$ cat src/rtl/tdm_pkg.sv
// Shared definitions for the TDM link: receiver state encoding and default frame geometry.
// The transmitter side reuses the same defaults so both ends agree on the frame shape.
package tdm_pkg;

    localparam int unsigned DefaultNch   = 4;
    localparam int unsigned DefaultWidth = 8;

    typedef enum logic {
        StHunt = 1'b0,
        StLock = 1'b1
    } tdm_state_e;

endpackage

$ cat src/rtl/tdm_slot_ctr.sv
// Slot index counter for a TDM frame: clear, load-to-1 and increment, with a flag that
// marks the last slot of the frame.
module tdm_slot_ctr
    import tdm_pkg::*;
#(
    parameter int unsigned NCH = DefaultNch,
    parameter int unsigned CW  = $clog2(NCH)
) (
    input  logic          clk_i,
    input  logic          rst_ni,
    input  logic          clr_i,
    input  logic          load1_i,
    input  logic          inc_i,
    output logic [CW-1:0] slot_o,
    output logic          tc_o
);

    localparam logic [CW-1:0] LastSlot = CW'(NCH - 1);

    logic [CW-1:0] slot_d, slot_q;

    // Clear wins over load, load over increment; wrap only happens via clear.
    always_comb begin
        slot_d = slot_q;
        if (clr_i) begin
            slot_d = '0;
        end else if (load1_i) begin
            slot_d = CW'(1);
        end else if (inc_i) begin
            slot_d = slot_q + CW'(1);
        end
    end

    always_ff @(posedge clk_i) begin
        if (!rst_ni) begin
            slot_q <= '0;
        end else begin
            slot_q <= slot_d;
        end
    end

    assign slot_o = slot_q;
    assign tc_o   = (slot_q == LastSlot);

endmodule

$ cat src/rtl/tdm_demux_rx.sv
// TDM receiver: locks onto the slot-0 sync marker, collects a frame in shadow registers and
// publishes all channels at once with a single-cycle frame strobe.
module tdm_demux_rx
    import tdm_pkg::*;
#(
    parameter int unsigned WIDTH = DefaultWidth,
    parameter int unsigned NCH   = DefaultNch,
    parameter int unsigned CW    = $clog2(NCH)
) (
    input  logic                 clk,
    input  logic                 rst_n,
    input  logic [WIDTH-1:0]     din,
    input  logic                 din_valid,
    input  logic                 fsync,
    output logic [NCH*WIDTH-1:0] dout,
    output logic                 frame_valid,
    output logic                 locked,
    output logic [CW-1:0]        slot,
    output logic                 sync_err
);

    tdm_state_e state_d, state_q;

    logic [NCH-1:0][WIDTH-1:0] shadow_d, shadow_q;
    logic [NCH-1:0][WIDTH-1:0] dout_d, dout_q;
    logic                      frame_valid_d, frame_valid_q;
    logic                      sync_err_d, sync_err_q;

    logic          ctr_clr, ctr_load1, ctr_inc, ctr_tc;
    logic [CW-1:0] slot_q;
    logic          wr_en;
    logic [CW-1:0] wr_idx;
    logic          frame_done;

    tdm_slot_ctr #(
        .NCH (NCH),
        .CW  (CW)
    ) u_slot_ctr (
        .clk_i   (clk),
        .rst_ni  (rst_n),
        .clr_i   (ctr_clr),
        .load1_i (ctr_load1),
        .inc_i   (ctr_inc),
        .slot_o  (slot_q),
        .tc_o    (ctr_tc)
    );

    // Exactly one path fires per valid word, so sync_err and frame_valid are exclusive.
    always_comb begin
        state_d       = state_q;
        ctr_clr       = 1'b0;
        ctr_load1     = 1'b0;
        ctr_inc       = 1'b0;
        wr_en         = 1'b0;
        wr_idx        = '0;
        frame_done    = 1'b0;
        sync_err_d    = 1'b0;
        if (din_valid) begin
            unique case (state_q)
                StHunt: begin
                    if (fsync) begin
                        wr_en     = 1'b1;
                        ctr_load1 = 1'b1;
                        state_d   = StLock;
                    end
                end
                StLock: begin
                    if (slot_q != '0 && !fsync) begin
                        wr_en  = 1'b1;
                        wr_idx = slot_q;
                        if (ctr_tc) begin
                            frame_done = 1'b1;
                            ctr_clr    = 1'b1;
                        end else begin
                            ctr_inc = 1'b1;
                        end
                    end else if (slot_q == '0 && fsync) begin
                        wr_en     = 1'b1;
                        ctr_load1 = 1'b1;
                    end else if (fsync) begin
                        // Early sync: drop the partial frame and restart on this word.
                        sync_err_d = 1'b1;
                        wr_en      = 1'b1;
                        ctr_load1  = 1'b1;
                    end else begin
                        sync_err_d = 1'b1;
                        ctr_clr    = 1'b1;
                        state_d    = StHunt;
                    end
                end
                default: state_d = StHunt;
            endcase
        end
    end

    always_comb begin
        shadow_d = shadow_q;
        if (wr_en) begin
            shadow_d[wr_idx] = din;
        end
    end

    // The last word goes straight to dout; its shadow copy is not needed for this frame.
    always_comb begin
        dout_d        = dout_q;
        frame_valid_d = 1'b0;
        if (frame_done) begin
            dout_d          = shadow_q;
            dout_d[NCH-1]   = din;
            frame_valid_d   = 1'b1;
        end
    end

    always_ff @(posedge clk) begin
        if (!rst_n) begin
            state_q       <= StHunt;
            shadow_q      <= '0;
            dout_q        <= '0;
            frame_valid_q <= 1'b0;
            sync_err_q    <= 1'b0;
        end else begin
            state_q       <= state_d;
            shadow_q      <= shadow_d;
            dout_q        <= dout_d;
            frame_valid_q <= frame_valid_d;
            sync_err_q    <= sync_err_d;
        end
    end

    assign dout        = dout_q;
    assign frame_valid = frame_valid_q;
    assign locked      = (state_q == StLock);
    assign slot        = slot_q;
    assign sync_err    = sync_err_q;

endmodule

$ cat config.mk
export PLATFORM = ihp-sg13g2
export DESIGN_NAME = tdm_demux_rx
export DESIGN_NICKNAME = d
export VERILOG_FILES = /design/src/rtl/tdm_pkg.sv /design/src/rtl/tdm_slot_ctr.sv /design/src/rtl/tdm_demux_rx.sv
export SDC_FILE = /design/constraint.sdc
export NUM_CORES = 1
export LEC_CHECK = 0
export ABC_CLOCK_PERIOD_IN_PS = 1000
export BUFFER_PORTS_ARGS = -buffer_cell sg13g2_buf_2
export CORE_MARGIN = 25
export CORE_UTILIZATION = 30
export CTS_CLUSTER_SIZE = 8
export DETAILED_ROUTE_END_ITERATION = 12
export SLEW_MARGIN = 20
export SYNTH_ARGS = -nofsm -noshare
export SYNTH_HDL_FRONTEND = slang
export SYNTH_HIERARCHICAL = 1
export SYNTH_SLANG_ARGS = --single-unit
export TNS_END_PERCENT = 30
$ cat constraint.sdc
create_clock -name clk -period 1 [get_ports clk]
set_input_delay 0.1 -clock clk [delete_from_list [all_inputs] [get_ports clk]]
set_output_delay 0.1 -clock clk [all_outputs]
set_load 0.05 [all_outputs]
==> results of run 1 <==
[stage by stage]
stage | std cells | cell area (sq um) | hold WS, ns
6_report | 411 | 6820 | 0.0476
2_1_floorplan | 300 | 5530 | 0.208
5_1_grt | 411 | 6820 | 0.0333
3_5_place_dp | 370 | 6120 | 0.291
3_3_place_gp | 370 | 6120 | 0.286
4_1_cts | 410 | 6750 | 0.0305
[metal layers]
metal,up-vias,track usage,routed length [um]
Metal1,1121,-,-
Metal2,847,0.103,5230
Metal3,4,0.0691,4260
Metal4,0,0,19
Metal5,-,0,0
[synth_stat cells (all sizes together)]
cell / n / area share
a21oi: 11 / 0.020
and2: 65 / 0.12
and4: 1 / 0.0028
buf: 13 / 0.030
dfrbpq: 61 / 0.59
inv: 7 / 0.0075
mux2: 48 / 0.17
nand2: 11 / 0.016
nand2b: 1 / 0.0018
nand3: 8 / 0.014
nand3b: 1 / 0.0025
nor2: 2 / 0.0036
nor3: 4 / 0.011
o21ai: 2 / 0.0036
or2: 1 / 0.0018
tiehi: 2 / 0.0028
xnor2: 2 / 0.0057
xor2: 1 / 0.0028
[worst max-delay path by stage]
stage	start	to	slack [ns]	cells after the start
3_3_place_gp	fsync	dout[9]$_SDFFE_PN0P_	0.01	6
3_5_place_dp	fsync	dout[27]$_SDFFE_PN0P_	-0.05	6
5_1_grt	u_slot_ctr/slot_o[1]$_SDFFE_PP0P_	dout[31]$_SDFFE_PN0P_	-0.002	6
4_1_cts	locked$_SDFFE_PN0P_	dout[6]$_SDFFE_PN0P_	-0.03	5
2_1_floorplan	u_slot_ctr/slot_o[0]$_SDFFE_PP0P_	dout[26]$_SDFFE_PN0P_	-0.05	5
6_report	u_slot_ctr/slot_o[1]$_SDFFE_PP0P_	dout[4]$_SDFFE_PN0P_	0.05	6
[sequential cells by signal (all words and copies together) (netlist names)]
register,cells
shadow_q,24
locked,1
sync_err,1
frame_valid,1
u_slot_ctr/slot_o,2
dout,32
[repair_timing]
item / CTS / global route
hold buffers: 8 / 0
endpoints found under the hold margin: 8 / 0
resized for setup: 2 / 8
pin swaps: 0 / 1
setup endpoints to repair: 30 / 38
setup buffers: 0 / 1
[cell families after synthesis]
kind of cell | count (synthesis)
simple gates | 94
flops | 61
mux | 48
buf+inv | 20
compound gates | 13
xor+xnor | 3
other cells | 2
[critical path: cells and delay by family (launching register included)]
family                 cells  cell delay [ns]
buffers and inverters      2             0.20
multiplexers               1             0.17
AO/OA/AOI/OAI              1             0.08
flip-flops                 1             0.19
AND/OR/NAND/NOR            2             0.19
[power by group]
group          internal [W]  total (W)  switching (W)
Combinational     0.0000736   0.000193       0.000119
Sequential          0.00333    0.00333     0.00000625
Clock               0.00135    0.00208       0.000732
Total               0.00475    0.00561       0.000857
[final cells by class]
cell class / count / area share
Clock buffer: 29 / 0.0703
Clock inverter: 3 / 0.00240
Inverter: 7 / 0.00559
Multi-Input combinational cell: 158 / 0.280
Sequential cell: 61 / 0.439
Tie cell: 61 / 0.0649
Timing Repair Buffer: 92 / 0.138
==> results.yml, run 1 <==
setup_path:
  data_arrival_at_the_endpoint_of_the_critical_path_ns: 1.17
  worstPathMaxFanout: 6
  worstReg2RegStart: "u_slot_ctr/slot_o[1]$_SDFFE_PP0P_"
  worst-r2r-cell-count: 6
  startpoint_type: "flip-flop"
  worst_path_max_delay_cell: "sg13g2_dfrbpq_2"
  timing.critical_path.cells: "and2_1 > o21ai_1 > nor2_2 > buf_8 > buf_2 > mux2_1"
  end_kind: "flip-flop"
  rrSetupSlack_ns: 0.05
  worstPathRequired_ns: 1.21
  setup.worst_path.class: "reg -> reg"
  worstReg2RegEnd: "dout[4]$_SDFFE_PN0P_"
  critical_path.max_stage_delay_ns: 0.19
route:
  wl_mm: 9.51
  routed_via_density: 4.80
  initial_detailed_routing_violation_count: 84
  ant_nets: 0
  detail_route.wl_per_cell_um: 23.1
  route.detailed.drc: 0
  drt_pre_antenna_iters: 4
  vias: 1972
floorplan:
  row_count: 34
  initial_core_utilization: 0.306
  floorplan.die.width_um: 180
  core_area_sq_um: 16700
  floorplan.die_area_sq_um: 32500
  taps: 0
  io_pins: 49
  dieHeight_um: 180
outcome:
  outcome: "finished with violations"
  failed_checks: "max-fanout violations"
clock_network:
  cts_max_level: 4
  clock-root-buffer: "sg13g2_buf_4"
  cts_tree: "done"
  max-clock-path-buffers: 2
  post_cts_clock_slew_at_the_launch_and_capture_registers_of_the_worst_setup_and_hold_paths_ns: 0.03
  tritoncts.num_buffers: 17
  clock_latency_ns: 0.33
  numClockSinks: 61
yosys:
  seq_area_frac_synth: 0.587
  yosys.area_share.simple: 0.170
  mappedNetlistArea_sq_um: 5090
  yosys.area_share.xor_xnor: 0.00855
  synth_compound_gate_area_share: 0.0231
  synthesis.instances: 241
  synthMuxAreaShare: 0.171
  synth.avg_cell_area_sq_um: 21.1
  post_synth_cell_types: 24
  flip_flop_and_latch_count_after_synthesis: 61
  yosys_warnings: 4
  synth_comb_area_leader: "multiplexers"
sta:
  timing.final.crit_period_ns: 0.952
  fanout_violations: 1
  period_share: 0.952
  finalMaxSlewViolations: 0
  timing.final.hold_violations: 0
  totalNegativeSetupSlack_ns: 0
  tightest_slew_ns: 0.192
  post_route_worst_setup_slack_ns: 0.0478
  timing.final.setup_violations: 0
  slew_headroom: 0.923
  finClkSkew_ns: 0.00516
  max_freq_ghz: 1.05
final_layout:
  mostFrequentLayoutCell: "sg13g2_and2_1"
  syn_to_final_growth_pct: 33.8
  finish.net_count: 410
  seq_area_sq_um: 2990
  end_of_flow_core_utilization: 0.409
  antenna-diode-count: 0
  layout.cells.most_common_list: "sg13g2_and2_1 (65), sg13g2_tiehi (61), sg13g2_dfrbpq_1 (58)"
  multiInputGateArea_sq_um: 1910
  layout.filler_cells: 1039
  share_of_cells_above_drive_strength_1: 0.217
min_path:
  timing.hold.worst_path_depth: 3
  min_delay_worst_endpoint: "sync_err$_SDFF_PP0_"
  worstHoldStart: "din_valid"
  hold_path.class: "in -> reg"
place:
  finalWeightedCongestion: 0.477
  place_ws_ns: -0.0510
  dpl.hpwl_mm: 7.43
  port_buffer_count: 48
power:
  ir_drop_mv: 4.46
  power_per_cell_area_nw_per_um2: 822
  leakagePower_nw: 651
  power.total_w: 0.00561
global_route:
  grt_max_degree: 17
  total_grt_overflow: 0
  initial_antenna_violation_count: 0
  grt_first_pass_wirelength_mm: 15.0
  number_of_global_route_vias_before_repair: 2176
  grt_use_total: 0.0422
run:
  max_cap_violations: 0
No activity file was read; power rests on OpenSTA's default activity.
==> run 2: changes to the inputs <==
- BUFFER_PORTS_ARGS: -buffer_cell sg13g2_buf_2 -> -buffer_cell sg13g2_buf_4
==> run 2 against run 1 <==
- critical path type unchanged
- hold slack got worse by 0.020 ns
- sequential power barely moved
- largest cell class unchanged
- power rose by 0.11%
- the run still ends with max-fanout violations unresolved
==> results.yml, run 2 (synthesis gave the netlist of run 1 again) <==
setup_path:
  data_arrival_at_the_endpoint_of_the_critical_path_ns: 1.19
  critical_path.max_stage_delay_ns: 0.21
  worst-r2r-cell-count: 6
  crit_buf_inv: 2
  setup.worst_path.class: "reg -> reg"
  worstReg2RegEnd: "dout[11]$_SDFFE_PN0P_"
  timing.critical_path.cells: "and2_1 > o21ai_1 > nor2_2 > buf_8 > buf_8 > mux2_1"
  worstPathRequired_ns: 1.21
  end_kind: "flip-flop"
  top_delay_family_on_crit_path: "simple AND/OR/NAND/NOR gates"
  rrSetupSlack_ns: 0.02
  worstReg2RegStart: "u_slot_ctr/slot_o[0]$_SDFFE_PP0P_"
  startpoint_type: "flip-flop"
  worst_path_max_delay_cell: "sg13g2_dfrbpq_2"
  crit_top_cell: "sg13g2_buf_8"
  worstPathMaxFanout: 7
route:
  vias: 1966
  initial_detailed_routing_violation_count: 79
  drt-metal2-wl_mm: 5.12
  highest_metal_layer_with_signal_wires: "Metal4"
  sum_of_metal3_wire_segment_lengths_after_detailed_routing_mm: 4.25
  routed_via_density: 4.76
  ant_nets: 0
  wl_metal4_um: 18
  wl_mm: 9.39
  route.detailed.drc: 0
  drt_pre_antenna_iters: 4
  detail_route.wl_per_cell_um: 22.7
sta:
  timing.final.hold_violations: 0
  setup_repair_after_global_routing_missed_its_margin: "true"
  timing.final.setup_violations: 0
  fanout_violations: 1
  totalNegativeSetupSlack_ns: 0
  post_route_worst_setup_slack_ns: 0.0186
  period_share: 0.981
  tightest_slew_ns: 0.184
  slew_headroom: 0.926
  fin_hold_ws_ns: 0.0280
  finClkSkew_ns: 0.00301
  max_freq_ghz: 1.02
  timing.final.crit_period_ns: 0.981
  finalMaxSlewViolations: 0
final_layout:
  layout.filler_cells: 986
  syn_to_final_growth_pct: 40.5
  end_of_flow_core_utilization: 0.430
  largest_register_ff_count: 32
  antenna-diode-count: 0
  layout.cells.most_common_list: "sg13g2_and2_1 (65), sg13g2_tiehi (61), sg13g2_dfrbpq_1 (58)"
  share_of_cells_above_drive_strength_1: 0.223
  mostFrequentLayoutCell: "sg13g2_and2_1"
  finish.net_count: 412
place:
  port_buffer_count: 48
  dpl.hpwl_mm: 7.31
  place_ws_ns: 0.00235
  finalWeightedCongestion: 0.480
floorplan:
  floorplan.die_area_sq_um: 32500
  io_pins: 49
  row_count: 34
  dieHeight_um: 180
  taps: 0
  core_area_sq_um: 16700
  initial_core_utilization: 0.306
  floorplan.die.width_um: 180
clock_network:
  post_cts_clock_slew_at_the_launch_and_capture_registers_of_the_worst_setup_and_hold_paths_ns: 0.03
  clock_latency_ns: 0.32
  numClockSinks: 61
  cts_max_level: 4
  clock-root-buffer: "sg13g2_buf_4"
  cts_tree: "done"
  tritoncts.num_buffers: 17
  max-clock-path-buffers: 2
power:
  power_per_cell_area_nw_per_um2: 784
  leakagePower_nw: 646
  ir_drop_mv: 6.45
  power.total_w: 0.00561
run:
  max_cap_violations: 0
min_path:
  timing.hold.worst_path_depth: 3
  min_delay_worst_endpoint: "sync_err$_SDFF_PP0_"
  worstHoldStart: "fsync"
  hold_path.class: "in -> reg"
global_route:
  total_grt_overflow: 0
  grt_first_pass_wirelength_mm: 14.9
  grt_use_total: 0.0413
  initial_antenna_violation_count: 0
  number_of_global_route_vias_before_repair: 2173
  grt_max_degree: 17
outcome:
  failed_checks: "max-fanout violations"
  outcome: "finished with violations"
## run 2: cell type report
class | count | area (sq um) | area share
clock buffers | 29 | 479 | 0.0669
multi-input cells | 158 | 1910 | 0.267
flip-flops and latches | 61 | 2990 | 0.418
repair buffers | 94 | 1280 | 0.178
tie cells | 61 | 443 | 0.0618
clock inverters | 3 | 16.3 | 0.00228
inverters | 7 | 38.1 | 0.00532
## run 2: how the worst max path moves through the flow
stage	startpoint	to	slack, ns	cells after the start
after floorplan	u_slot_ctr/slot_o[0]$_SDFFE_PP0P_	dout[26]$_SDFFE_PN0P_	-0.05	5
after global placement	u_slot_ctr/slot_o[0]$_SDFFE_PP0P_	dout[23]$_SDFFE_PN0P_	0.03	5
after detailed placement	locked$_SDFFE_PN0P_	dout[6]$_SDFFE_PN0P_	0.002	5
after CTS	locked$_SDFFE_PN0P_	dout[11]$_SDFFE_PN0P_	0.01	6
after global routing	u_slot_ctr/slot_o[0]$_SDFFE_PP0P_	dout[11]$_SDFFE_PN0P_	-0.03	6
final	u_slot_ctr/slot_o[0]$_SDFFE_PP0P_	dout[11]$_SDFFE_PN0P_	0.02	6
## run 2: repair_timing
| item | 4_1_cts | 5_1_grt |
|---|---|---|
| resized for setup | 2 | 3 |
| setup buffers | 0 | 7 |
| setup endpoints to repair | 7 | 38 |
| hold buffers | 9 | 0 |
| pin swaps | 0 | 3 |
| hold endpoints to repair | 9 | 0 |
## run 2: worst reg2reg max path, delay by kind of cell (launching register included)
family / cells / stage delay [ns]
AO/OA/AOI/OAI: 1 / 0.08
flip-flops: 1 / 0.21
AND/OR/NAND/NOR: 2 / 0.21
buffers and inverters: 2 / 0.21
multiplexers: 1 / 0.15
## run 2: layer usage
layer | vias to the layer above | GRT usage
Metal3 | 4 | 0.0678
Metal2 | 844 | 0.101
Metal5 | - | 0
Metal1 | 1118 | -
Metal4 | 0 | 0
## run 2: through the flow
step | cells | cell area [sq um]
after floorplan | 300 | 5530
after global placement | 365 | 6430
after detailed placement | 365 | 6430
after CTS | 406 | 7080
after global routing | 413 | 7160
final | 413 | 7160
## run 2: power by group
group	switching [W]	internal, W
sequential	0.00000757	0.00333
combinational	0.000120	0.0000871
clock	0.000724	0.00135
total	0.000852	0.00476
